--- src/rtl/rst_seq_pkg.sv ---
// Shared types and defaults for the reset sequencer.
// State encodings are fixed because state_o exposes them for debug.
package rst_seq_pkg;

  typedef enum logic [2:0] {
    S_WAIT_LOCK  = 3'd0,
    S_STABLE     = 3'd1,
    S_REL_PERIPH = 3'd2,
    S_REL_CORE   = 3'd3,
    S_INIT       = 3'd4,
    S_RUN        = 3'd5,
    S_FAULT      = 3'd6
  } state_e;

  localparam int DEF_LOCK_CYCLES    = 1024;
  localparam int DEF_HOLD_CYCLES    = 16;
  localparam int DEF_TIMEOUT_CYCLES = 65536;

  function automatic int clamp1(input int v);
    return (v < 1) ? 1 : v;
  endfunction

  function automatic int max3(input int a, input int b, input int c);
    int m;
    m = (a > b) ? a : b;
    return (m > c) ? m : c;
  endfunction

endpackage

--- src/rtl/rst_seq_cnt.sv ---
// Loadable saturating down-counter with zero and last-count flags.
// Load wins over decrement; the count never wraps below zero.
module rst_seq_cnt #(
  parameter int W = 8
) (
  input  logic         clk,
  input  logic         rst,
  input  logic         i_load,
  input  logic [W-1:0] i_val,
  input  logic         i_dec,
  output logic         o_zero,
  output logic         o_last
);

  logic [W-1:0] r_cnt;

  always_ff @(posedge clk or posedge rst) begin
    if (rst) begin
      r_cnt <= '0;
    end else if (i_load) begin
      r_cnt <= i_val;
    end else if (i_dec && (r_cnt != '0)) begin
      r_cnt <= r_cnt - 1'b1;
    end
  end

  assign o_zero = (r_cnt == '0);
  assign o_last = (r_cnt == W'(1));

endmodule

--- src/rtl/rst_seq_ctrl.sv ---
// Power-on / soft reset sequencer: lock wait, peripheral then core release, init.
// Define RST_SEQ_TIMEOUT_EN to enable the init timeout and FAULT state.
module rst_seq_ctrl
  import rst_seq_pkg::*;
#(
  parameter int LOCK_CYCLES    = DEF_LOCK_CYCLES,
  parameter int HOLD_CYCLES    = DEF_HOLD_CYCLES,
  parameter int TIMEOUT_CYCLES = DEF_TIMEOUT_CYCLES
) (
  input  logic       clk_p,
  input  logic       reset_p,
  input  logic       clk_locked,
  input  logic       soft_rst_req,
  input  logic       init_done,
  output logic       rst_n_out,
  output logic       core_rst,
  output logic       init_start,
  output logic       ready,
  output logic       init_err,
  output logic [2:0] state_o
);

  localparam int LOCK_C = clamp1(LOCK_CYCLES);
  localparam int HOLD_C = clamp1(HOLD_CYCLES);
  localparam int TMO_C  = clamp1(TIMEOUT_CYCLES);
  localparam int CW     = $clog2(max3(LOCK_C, HOLD_C, TMO_C)) + 1;

  localparam logic [CW-1:0] LOCK_LD = CW'(LOCK_C - 1);
  localparam logic [CW-1:0] HOLD_LD = CW'(HOLD_C - 1);

  state_e        r_state;
  state_e        w_nxt;
  logic          r_rst_n;
  logic          r_core_rst;
  logic          r_init_start;
  logic          r_ready;

  logic          w_cnt_load;
  logic [CW-1:0] w_cnt_val;
  logic          w_cnt_dec;
  logic          w_cnt_zero;
  logic          w_cnt_last_unused;
  logic          w_periph_on;
  logic          w_core_on;

`ifdef RST_SEQ_TIMEOUT_EN
  localparam logic [CW-1:0] TMO_LD = CW'(TMO_C);

  logic w_tmo_load;
  logic w_tmo_dec;
  logic w_tmo_last;
  logic w_tmo_zero_unused;
  logic w_err_set;
  logic w_err_clr;
  logic r_init_err;
`endif

  rst_seq_cnt #(.W(CW)) u_cnt (
    .clk    (clk_p),
    .rst    (reset_p),
    .i_load (w_cnt_load),
    .i_val  (w_cnt_val),
    .i_dec  (w_cnt_dec),
    .o_zero (w_cnt_zero),
    .o_last (w_cnt_last_unused)
  );

`ifdef RST_SEQ_TIMEOUT_EN
  rst_seq_cnt #(.W(CW)) u_tmo (
    .clk    (clk_p),
    .rst    (reset_p),
    .i_load (w_tmo_load),
    .i_val  (TMO_LD),
    .i_dec  (w_tmo_dec),
    .o_zero (w_tmo_zero_unused),
    .o_last (w_tmo_last)
  );
`endif

  always_comb begin
    w_nxt      = r_state;
    w_cnt_load = 1'b0;
    w_cnt_val  = LOCK_LD;
    w_cnt_dec  = 1'b0;
`ifdef RST_SEQ_TIMEOUT_EN
    w_tmo_load = 1'b0;
    w_tmo_dec  = 1'b0;
    w_err_set  = 1'b0;
    w_err_clr  = 1'b0;
`endif
    if ((r_state != S_WAIT_LOCK) && !clk_locked) begin
      w_nxt = S_WAIT_LOCK;
    end else if (soft_rst_req && (r_state != S_WAIT_LOCK) &&
                 (r_state != S_STABLE)) begin
      w_nxt      = S_STABLE;
      w_cnt_load = 1'b1;
`ifdef RST_SEQ_TIMEOUT_EN
      w_err_clr  = 1'b1;
`endif
    end else begin
      unique case (r_state)
        S_WAIT_LOCK: begin
          if (clk_locked) begin
            w_nxt      = S_STABLE;
            w_cnt_load = 1'b1;
          end
        end
        S_STABLE: begin
          if (w_cnt_zero) begin
            w_nxt      = S_REL_PERIPH;
            w_cnt_load = 1'b1;
            w_cnt_val  = HOLD_LD;
          end else begin
            w_cnt_dec = 1'b1;
          end
        end
        S_REL_PERIPH: begin
          if (w_cnt_zero) w_nxt = S_REL_CORE;
          else            w_cnt_dec = 1'b1;
        end
        S_REL_CORE: begin
          w_nxt = S_INIT;
`ifdef RST_SEQ_TIMEOUT_EN
          w_tmo_load = 1'b1;
`endif
        end
        S_INIT: begin
          if (init_done) begin
            w_nxt = S_RUN;
`ifdef RST_SEQ_TIMEOUT_EN
          end else if (w_tmo_last) begin
            w_nxt     = S_FAULT;
            w_err_set = 1'b1;
          end else begin
            w_tmo_dec = 1'b1;
`endif
          end
        end
        S_RUN:   w_nxt = S_RUN;
        S_FAULT: w_nxt = S_FAULT;
        default: w_nxt = S_WAIT_LOCK;
      endcase
    end
  end

  // Outputs are registered from the next state so they change on the same edge.
  assign w_periph_on = (w_nxt != S_WAIT_LOCK) && (w_nxt != S_STABLE);
  assign w_core_on   = (w_nxt == S_REL_CORE) || (w_nxt == S_INIT) ||
                       (w_nxt == S_RUN);

  always_ff @(posedge clk_p or posedge reset_p) begin
    if (reset_p) begin
      r_state      <= S_WAIT_LOCK;
      r_rst_n      <= 1'b0;
      r_core_rst   <= 1'b1;
      r_init_start <= 1'b0;
      r_ready      <= 1'b0;
    end else begin
      r_state      <= w_nxt;
      r_rst_n      <= w_periph_on;
      r_core_rst   <= !w_core_on;
      r_init_start <= (r_state == S_REL_CORE) && (w_nxt == S_INIT);
      r_ready      <= (w_nxt == S_RUN);
    end
  end

`ifdef RST_SEQ_TIMEOUT_EN
  always_ff @(posedge clk_p or posedge reset_p) begin
    if (reset_p) begin
      r_init_err <= 1'b0;
    end else if (w_err_set) begin
      r_init_err <= 1'b1;
    end else if (w_err_clr) begin
      r_init_err <= 1'b0;
    end
  end

  assign init_err = r_init_err;
`else
  assign init_err = 1'b0;
`endif

  assign rst_n_out  = r_rst_n;
  assign core_rst   = r_core_rst;
  assign init_start = r_init_start;
  assign ready      = r_ready;
  assign state_o    = r_state;

endmodule

--- config.mk ---
export PLATFORM = ihp-sg13g2
export DESIGN_NAME = rst_seq_ctrl
export DESIGN_NICKNAME = d
export VERILOG_FILES = /design/src/rtl/rst_seq_pkg.sv /design/src/rtl/rst_seq_cnt.sv /design/src/rtl/rst_seq_ctrl.sv
export SDC_FILE = /design/constraint.sdc
export NUM_CORES = 1
export LEC_CHECK = 0
export BUFFER_PORTS_ARGS = -buffer_cell sg13g2_buf_2
export CAP_MARGIN = 20
export CORE_MARGIN = 20
export CORE_UTILIZATION = 35
export CTS_CLUSTER_DIAMETER = 60
export DETAILED_ROUTE_END_ITERATION = 6
export SLEW_MARGIN = 20
export SYNTH_ARGS = -nofsm -noshare
export SYNTH_HDL_FRONTEND = slang
export SYNTH_SLANG_ARGS = --single-unit
--- constraint.sdc ---
create_clock -name clk_p -period 1.48 [get_ports clk_p]
set_input_delay 0.148 -clock clk_p [delete_from_list [all_inputs] [get_ports clk_p]]
set_output_delay 0.148 -clock clk_p [all_outputs]
set_load 0.03 [all_outputs]
# Yosys cells after proc, flatten, opt, wreduce, memory -nomap -nowiden
# Cells that the tools add are included.
# classes
n_addsub,1
n_reduce_logical,17
n_eq_ne,11
n_mux,22
# ops
op,n
10-bit two-way mux,4
17-bit two-way mux,2
3-bit case mux with 7 select lines,1
3-bit two-way mux,6
17-bit zero test,1
17-bit nonzero test,1
17-bit by 1-bit subtractor with 17-bit output (second input constant),1
3-bit equality test (second input constant),5
3-bit by 2-bit equality test with 1-bit output (second input constant),3
1-bit two-way mux,8
1-bit logical AND,6
3-bit by 1-bit inequality test with 1-bit output (second input constant),2
3-bit nonzero test,2
3-bit by 1-bit equality test with 1-bit output (second input constant),1
3-bit zero test,1
1-bit zero test,2
1-bit logical OR,2
1-bit case mux with 2 select lines,1
2-bit nonzero test,1
2-bit OR reduction,1
# totals
out_inout_bits,8
in_bits,5
word_cells,57
regBits,24

# Depth between registers and ports, before layout
# Gate-level depths: netlist of the first run.
# logic_depth
word_depth,9
depth_mapped,7
mapped_depth_nobuf,5

# By module
# A second synthesis of the first run with hierarchy kept.
# hier_totals
hier_cells,170
area_unflattened_um2,2621.5
# modules_own_cells
module,area_per_inst_um2,cells_each,seq_area_each_um2,instances
rst_seq_cnt,1910.3,124,832.8,1
rst_seq_ctrl,711.2,46,342.9,1

# Least setup slack after synthesis of the first run
# Ideal clock, no wire load.
# synth_path
path_type,flip-flop to flip-flop
start,register u_cnt.r_cnt[0]
end,register u_cnt.r_cnt[1]
required_ps,1340
period_less_slack_ps,1207
setup_time_ps,140
stages_incl_launch_ff,8
path_buffers,2
path_slack_ps,273
arrival_ps,1067
cell_sequence,dfrbpq_1 > nor4_2 > nand3_1 > o21ai_1 > buf_2 > nand2b_1 > buf_4 > a221oi_1
# synth_between
elab_chain_len,7
word_cells_on_any_way,15
classes_between,add/sub (1); mux (10); reduce/logical (4)
# synth_lines
element,line_no,source
start: declaration,rst_seq_cnt.sv:15,logic [W-1:0] r_cnt;
start signal: assignment,rst_seq_cnt.sv:21,r_cnt <= i_val;
start signal: assignment,rst_seq_cnt.sv:23,r_cnt <= r_cnt - 1'b1;
branches (longest 7 deep; another with 17-bit by 1-bit subtractor with 17-bit output),n/a,
# Several ways; the timed one is not identified. The select of a mux whose other input is x is not followed.
# A chain may end at the register's enable or synchronous reset.

# Worst setup path in the final report of the first run
# layout_path
start,register u_cnt.r_cnt[1]
end,register u_cnt.r_cnt[9]
# Same word-level chain as after synthesis.

==> results of run 1 <==
cell usage after synthesis, drive strengths merged:
| master | number | area share |
|---|---|---|
| mux2 | 1 | 0.0072 |
| buf | 7 | 0.030 |
| a221oi | 5 | 0.029 |
| or3 | 1 | 0.0050 |
| dfrbpq | 24 | 0.47 |
| a21o | 3 | 0.015 |
| nand2 | 11 | 0.032 |
| o21ai | 22 | 0.079 |
| and2 | 7 | 0.025 |
| or4 | 2 | 0.012 |
| nor3 | 5 | 0.018 |
| nand2b | 7 | 0.025 |
| a22oi | 5 | 0.022 |
| nand3 | 3 | 0.011 |
| tielo | 1 | 0.0029 |
| nor2 | 18 | 0.052 |
| a21oi | 14 | 0.050 |
| nor2b | 3 | 0.011 |
| and4 | 1 | 0.0058 |
| inv | 18 | 0.039 |
| and3 | 3 | 0.015 |
| nand4 | 5 | 0.022 |
| nand3b | 2 | 0.010 |
| nor4 | 3 | 0.017 |
worst min path at each step:
stage                                           start                           to  cells past startpoint
after CTS                                  clk_locked         state_o[0]$_DFF_PP0_                      3
final                                      clk_locked         state_o[0]$_DFF_PP0_                      3
after global routing                       clk_locked         state_o[0]$_DFF_PP0_                      3
after detailed placement  u_cnt.r_cnt[16]$_DFFE_PP0P_  u_cnt.r_cnt[16]$_DFFE_PP0P_                      2
after floorplan           u_cnt.r_cnt[16]$_DFFE_PP0P_  u_cnt.r_cnt[16]$_DFFE_PP0P_                      2
after global placement    u_cnt.r_cnt[16]$_DFFE_PP0P_  u_cnt.r_cnt[16]$_DFFE_PP0P_                      2
area by class of cell:
class,count,area (µm²),share of cell area
Timing Repair Buffer,29,236,0.0855
Clock buffer,5,72.6,0.0263
Inverter,18,98.0,0.0355
Sequential cell,24,1180,0.426
Tie cell,1,7.26,0.00263
Multi-Input combinational cell,121,1170,0.424
sequential cells by signal, summed over array words and instances, names as in the netlist:
name	cells
rst_n_out	1
core_rst	1
u_cnt.r_cnt	17
init_start	1
ready	1
state_o	3
critical path, stage by stage, from the launching register on:
cell and delay (ps):
dfrbpq_1 220, nor4_2 250, nand3_1 160, o21ai_1 170
nand2b_1 210, buf_1 140, o21ai_1 70
stage by stage:
stage / hold WS [ps] / setup slack (ps) / instances / utilization
after CTS: 166 / 88.5 / 198 / 0.411
after detailed placement: 282 / 95.9 / 193 / 0.400
after global placement: 272 / 150 / 193 / 0.400
after floorplan: 256 / 273 / 171 / -
after global routing: 178 / 18.1 / 198 / 0.412
final: 180 / 151 / 198 / 0.412
cells in the final DEF (no fill, tap or decap):
cell type and n:
nor4_2 1, buf_1 15, a21oi_2 1, a21oi_1 13, or3_1 1, nand2_1 11, buf_4 5, nor2b_1 3
nor3_1 5, or4_1 2, nand4_1 5, nand3b_1 2, a22oi_1 5, and4_1 1, o21ai_1 22, and2_1 7
dfrbpq_1 24, buf_2 14, nand2b_1 7, nor2_1 18, a21o_1 3, a221oi_1 5, mux2_1 1, and3_1 3
tielo 1, nand3_1 3, nor4_1 2, inv_1 18
per-layer routing:
metal	routed length, µm	part of all wire	up-vias
Metal2	2150	0.52	569
Metal1	-	-	670
Metal5	0	0	-
Metal4	66	0.016	0
Metal3	1930	0.46	13
kinds of logic after synthesis:
kind of cell | share of synthesized area
multiplexers | 0.00719
AND/OR/NAND/NOR | 0.260
buffers and inverters | 0.0691
AO/OA/AOI/OAI | 0.195
flip-flops | 0.466
other | 0.00288
power groups by stage:
stage / logic (mW) / clock network, mW / registers, mW
2_1_floorplan: 0.266 / 0 / 1.20
3_3_place_gp: 0.394 / 0 / 1.20
3_5_place_dp: 0.395 / 0 / 1.20
4_1_cts: 0.397 / 0.267 / 1.19
5_1_grt: 0.448 / 0.288 / 1.20
6_report: 0.398 / 0.254 / 1.19
what timing repair did:
action,CTS,global route
gates resized for setup,0,1
endpoints found under the hold margin,0,0
setup endpoints to repair,0,4
==> out/results.tsv, run 1 <==
metric	value	unit
place_area	0.00268	mm²
ant_nets	0	
clock_tree.buffer_depth	2	
pwr-share-clk	0.138	
cts_buffers	5	
wl_per_cell	21.0	µm
dr.pass1.iters	4	
grt_overflow_total	0	
mappedNetlistArea	0.00252	mm²
setup_viol	0	
use_metal4	0	
first_global_vias	1255	
design_area	0.00276	mm²
r2r_cells	6	
cts_num_sinks	24	
nets	205	
finalCriticalPeriod	1330	ps
grt_busiest_layer	Metal2	
rows	21	
die_area	0.0156	mm²
drv_fanout	0	
cts_hold_buf	0	
seqPwrFrac	0.645	
antenna-diode-count	0	
crit_fanout	8	
taps	0	
grtUsageTotal	0.0391	
portBuffers	11	
cts-root-buf	buf_4	
startpoint_type	flip-flop	
power_density	666	mW/mm²
p_int	1.36	mW
die_w	125	µm
crit_type	reg -> reg	
worstMarginPinSlew	266	ps
syn_area_per_cell	14.7	µm²
core	0.00671	mm²
fin_worst_skew	5.14	ps
drc	0	
clk_pin_slew	50	ps
drtIter0Drc	49	
fillCellCount	436	
syn_inst	171	
fin_crit_sh	0.898	
worstSkewPairLatency	190	ps
antenna_found_initial	0	
metal2_usage	0.0957	
gp_congestion	0.470	
cts_setup_buffers	0	
peakVddDrop	0.00348	V
worstSetupEndpointType	flip-flop	
start_util	0.376	
rsz0062_at_grt	false	
status	finished, final reports clean	
synth-seq-cells	24	
total_power	1.84	mW
ios	13	
drive_gt1_frac	0.106	
p_switching	0.475	mW
gr-usage-metal3	0.0646	
hold_class	in -> reg	
die_y	125	µm
finalSetupTns	0	ps
r2r_end	u_cnt.r_cnt[9]$_DFFE_PP0P_	
p_leak	254	nW
drv_cap	0	
yosysUniqueCellTypes	28	
htreeDepth	2	
ys_seq_area_frac	0.466	
startpoint	u_cnt.r_cnt[1]$_DFFE_PP0P_	
grt_pass1_wl	7.08	mm
switching_share	0.259	
p_comb_frac	0.217	
place_hpwl	3.18	mm
synthesis.nets	176	
max_freq	753	MHz
arrival	1400	ps
endpoint	u_cnt.r_cnt[9]$_DFFE_PP0P_	
grt_start_max_net_pins	9	
totalWireLength	4.15	mm
max-slew-margin-rel	0.894	
regToRegSetupSlack	150	ps
num_vias	1252	
areaGrowthSynthToFinish	9.42	%
hold_viol_final	0	
drv_slew	0	
worst_ep_required_time	1550	ps
reg2reg_from	u_cnt.r_cnt[1]$_DFFE_PP0P_	
tritoncts	built	
avgViaCountPerCell	6.32	
yosys_warnings	1	
Power figures use the tool's default switching activity.
==> run 2, diff against run 1 <==
--- a/config.mk
+++ b/config.mk
@@ -8,10 +8,13 @@
 export BUFFER_PORTS_ARGS = -buffer_cell sg13g2_buf_2
 export CAP_MARGIN = 20
 export CORE_MARGIN = 20
-export CORE_UTILIZATION = 35
+export CORE_UTILIZATION = 59
 export CTS_CLUSTER_DIAMETER = 60
+export CTS_CLUSTER_SIZE = 6
 export DETAILED_ROUTE_END_ITERATION = 6
+export PLACE_DENSITY = 0.81
 export SLEW_MARGIN = 20
 export SYNTH_ARGS = -nofsm -noshare
 export SYNTH_HDL_FRONTEND = slang
 export SYNTH_SLANG_ARGS = --single-unit
+export TNS_END_PERCENT = 10
==> run 2 against run 1 <==
Compared with the run above: first-iteration DRC count is 96% higher; die area down 29%; clock skew about the same; design area decreased by 2.2%; core utilization is 28 points higher; setup slack got worse by 67 ps; sequential power hardly changed; sequential share of layout area rose by 0.94 points; critical path depth decreased by 1.
==> out/results.tsv, run 2 (synthesis gave the netlist of run 1 again) <==
metric	value	unit	change
status	finished, final reports clean		unchanged
die_y	105	µm	was 125 µm
fin_worst_skew	4.81	ps	was 5.14 ps
worstMarginPinSlew	480	ps	was 266 ps
fin_cells	192		was 198
top_register	u_cnt.r_cnt		unchanged
worst_ep_required_time	1530	ps	was 1550 ps
cts-root-buf	buf_2		was buf_4
worstSetupEndpointType	flip-flop		unchanged
holdPathEnd	state_o[0]$_DFF_PP0_		unchanged
dr.pass1.iters	4		unchanged
num_vias	1263		was 1,252
nets	199		was 205
peakVddDrop	0.0124	V	was 0.00348 V
worstSkewPairLatency	200	ps	was 190 ps
crit_buf_inv	0		was 1
portBuffers	11		unchanged
clk_pin_slew	70	ps	was 50 ps
antenna_found_initial	0		unchanged
die_w	105	µm	was 125 µm
top_layer	Metal4		unchanged
fin_crit_sh	0.943		was 0.898
taps	0		unchanged
startpoint_type	flip-flop		unchanged
hold_class	in -> reg		unchanged
r2r_cells	5		was 6
grt_pass1_wl	7.14	mm	was 7.08 mm
drive_gt1_frac	0.0990		was 0.106
regToRegSetupSlack	80	ps	was 150 ps
critPathTopFamily	simple AND/OR/NAND/NOR gates		unchanged
areaGrowthSynthToFinish	7.05	%	was 9.42%
crit_chain	nor4_2, and3_1, a221oi_1, and3_1, a221oi_1		was nor4_2, nand3_1, o21ai_1, nand2b_1, buf_1, o21ai_1
largest_register_ffs	17		unchanged
drtIter0Drc	96		was 49
first_global_vias	1217		was 1,255
grt_overflow_total	0		unchanged
avgViaCountPerCell	6.58		was 6.32
finalSetupTns	0	ps	unchanged
dr_wl_metal3	1.83	mm	was 1.93 mm
antenna-diode-count	0		unchanged
cts_buffers	5		unchanged
clock_tree.buffer_depth	2		unchanged
setup_viol	0		unchanged
htreeDepth	2		unchanged
min_from	clk_locked		unchanged
final_common_cell	dfrbpq_1		unchanged
place_hpwl	3.36	mm	was 3.18 mm
layout_setup_ws	84.0	ps	was 151 ps
drv_slew	0		unchanged
cts_num_sinks	24		unchanged
slowest_delay	260	ps	was 250 ps
rows	16		was 21
totalWireLength	4.33	mm	was 4.15 mm
grt_start_max_net_pins	9		unchanged
ant_nets	0		unchanged
dp_slack	124	ps	was 95.9 ps
drv_cap	0		unchanged
arrival	1450	ps	was 1400 ps
ios	13		unchanged
place_area	0.00263	mm²	was 0.00268 mm²
drc	0		unchanged
hold_path_depth	3		unchanged
drv_fanout	0		unchanged
gp_congestion	0.473		was 0.470
crit_type	reg -> reg		unchanged
final_cell_mix	dfrbpq_1, o21ai_1, inv_1, nor2_1, buf_2		was dfrbpq_1, o21ai_1, inv_1, nor2_1, buf_1
wl_per_cell	22.5	µm	was 21.0 µm
start_util	0.644		was 0.376
max_freq	716	MHz	was 753 MHz
r2r_end	u_cnt.r_cnt[3]$_DFFE_PP0P_		was u_cnt.r_cnt[9]$_DFFE_PP0P_
reg2reg_from	u_cnt.r_cnt[0]$_DFFE_PP0P_		was u_cnt.r_cnt[1]$_DFFE_PP0P_
wl_metal4	245	µm	was 66 µm
dpl.cell_count	187		was 193
cp_slowest_cell	nor4_2		unchanged
core	0.00392	mm²	was 0.00671 mm²
grtUsageTotal	0.0595		was 0.0391
p_leak	88.0	nW	was 254 nW
design_area	0.00270	mm²	was 0.00276 mm²
power_density	658	mW/mm²	was 666 mW/mm²
max-slew-margin-rel	0.809		was 0.894
die_area	0.0111	mm²	was 0.0156 mm²
tritoncts	built		unchanged
finalCriticalPeriod	1400	ps	was 1330 ps
fillCellCount	193		was 436
hold_viol_final	0		unchanged
rsz0062_at_grt	false		unchanged
crit_fanout	8		unchanged
final_util	0.689		was 0.412
wl_metal2	2.25	mm	was 2.15 mm
## run 2: metrics by stage
step           power [mW]  hold WS [ps]
5_1_grt              1.87           145
3_5_place_dp         1.58           280
6_report             1.78           152
2_1_floorplan        1.47           256
4_1_cts              1.77           153
3_3_place_gp         1.56           270
## run 2: timing repair
item | CTS | global route
hold buffers | 0 | 0
setup buffers | 0 | 0
gates resized for setup | 0 | 2
endpoints found under the setup margin | 0 | 3
## run 2: metal layers
layer	GRT usage	up-vias
Metal3	0.0880	42
Metal5	0	-
Metal2	0.158	564
Metal1	-	657
Metal4	0.00134	0
## run 2: final cells by class
type / count / area, µm² / area share
Tie cell: 1 / 7.26 / 0.00269
Multi-Input combinational cell: 121 / 1190 / 0.440
Clock buffer: 5 / 45.4 / 0.0168
Inverter: 18 / 98.0 / 0.0363
Timing Repair Buffer: 23 / 187 / 0.0692
Sequential cell: 24 / 1180 / 0.435
## run 2: power by group
| part | total (mW) | internal, mW | switching (mW) |
|---|---|---|---|
| sequential | 1.21 | 1.07 | 0.135 |
| clock | 0.193 | 0.0676 | 0.125 |
| combinational | 0.376 | 0.152 | 0.224 |
| total | 1.78 | 1.29 | 0.484 |
## run 2: worst register-to-register path: cells and delay by family, from the launching register on
family,cells,stage delay (ps)
simple gates,3,660
compound gates,2,340
flops,1,250
## run 2: worst max path at each step
stage                                      from                          end  slack, ps  depth (start not counted)
floorplan            u_cnt.r_cnt[0]$_DFFE_PP0P_   u_cnt.r_cnt[1]$_DFFE_PP0P_        270                          7
global placement    u_cnt.r_cnt[11]$_DFFE_PP0P_   u_cnt.r_cnt[9]$_DFFE_PP0P_        180                          6
detailed placement  u_cnt.r_cnt[12]$_DFFE_PP0P_   u_cnt.r_cnt[7]$_DFFE_PP0P_        120                          6
CTS                        state_o[1]$_DFF_PP0_  u_cnt.r_cnt[14]$_DFFE_PP0P_        110                          5
global route               state_o[1]$_DFF_PP0_  u_cnt.r_cnt[14]$_DFFE_PP0P_        0.6                          5
finish               u_cnt.r_cnt[0]$_DFFE_PP0P_   u_cnt.r_cnt[3]$_DFFE_PP0P_         80                          5
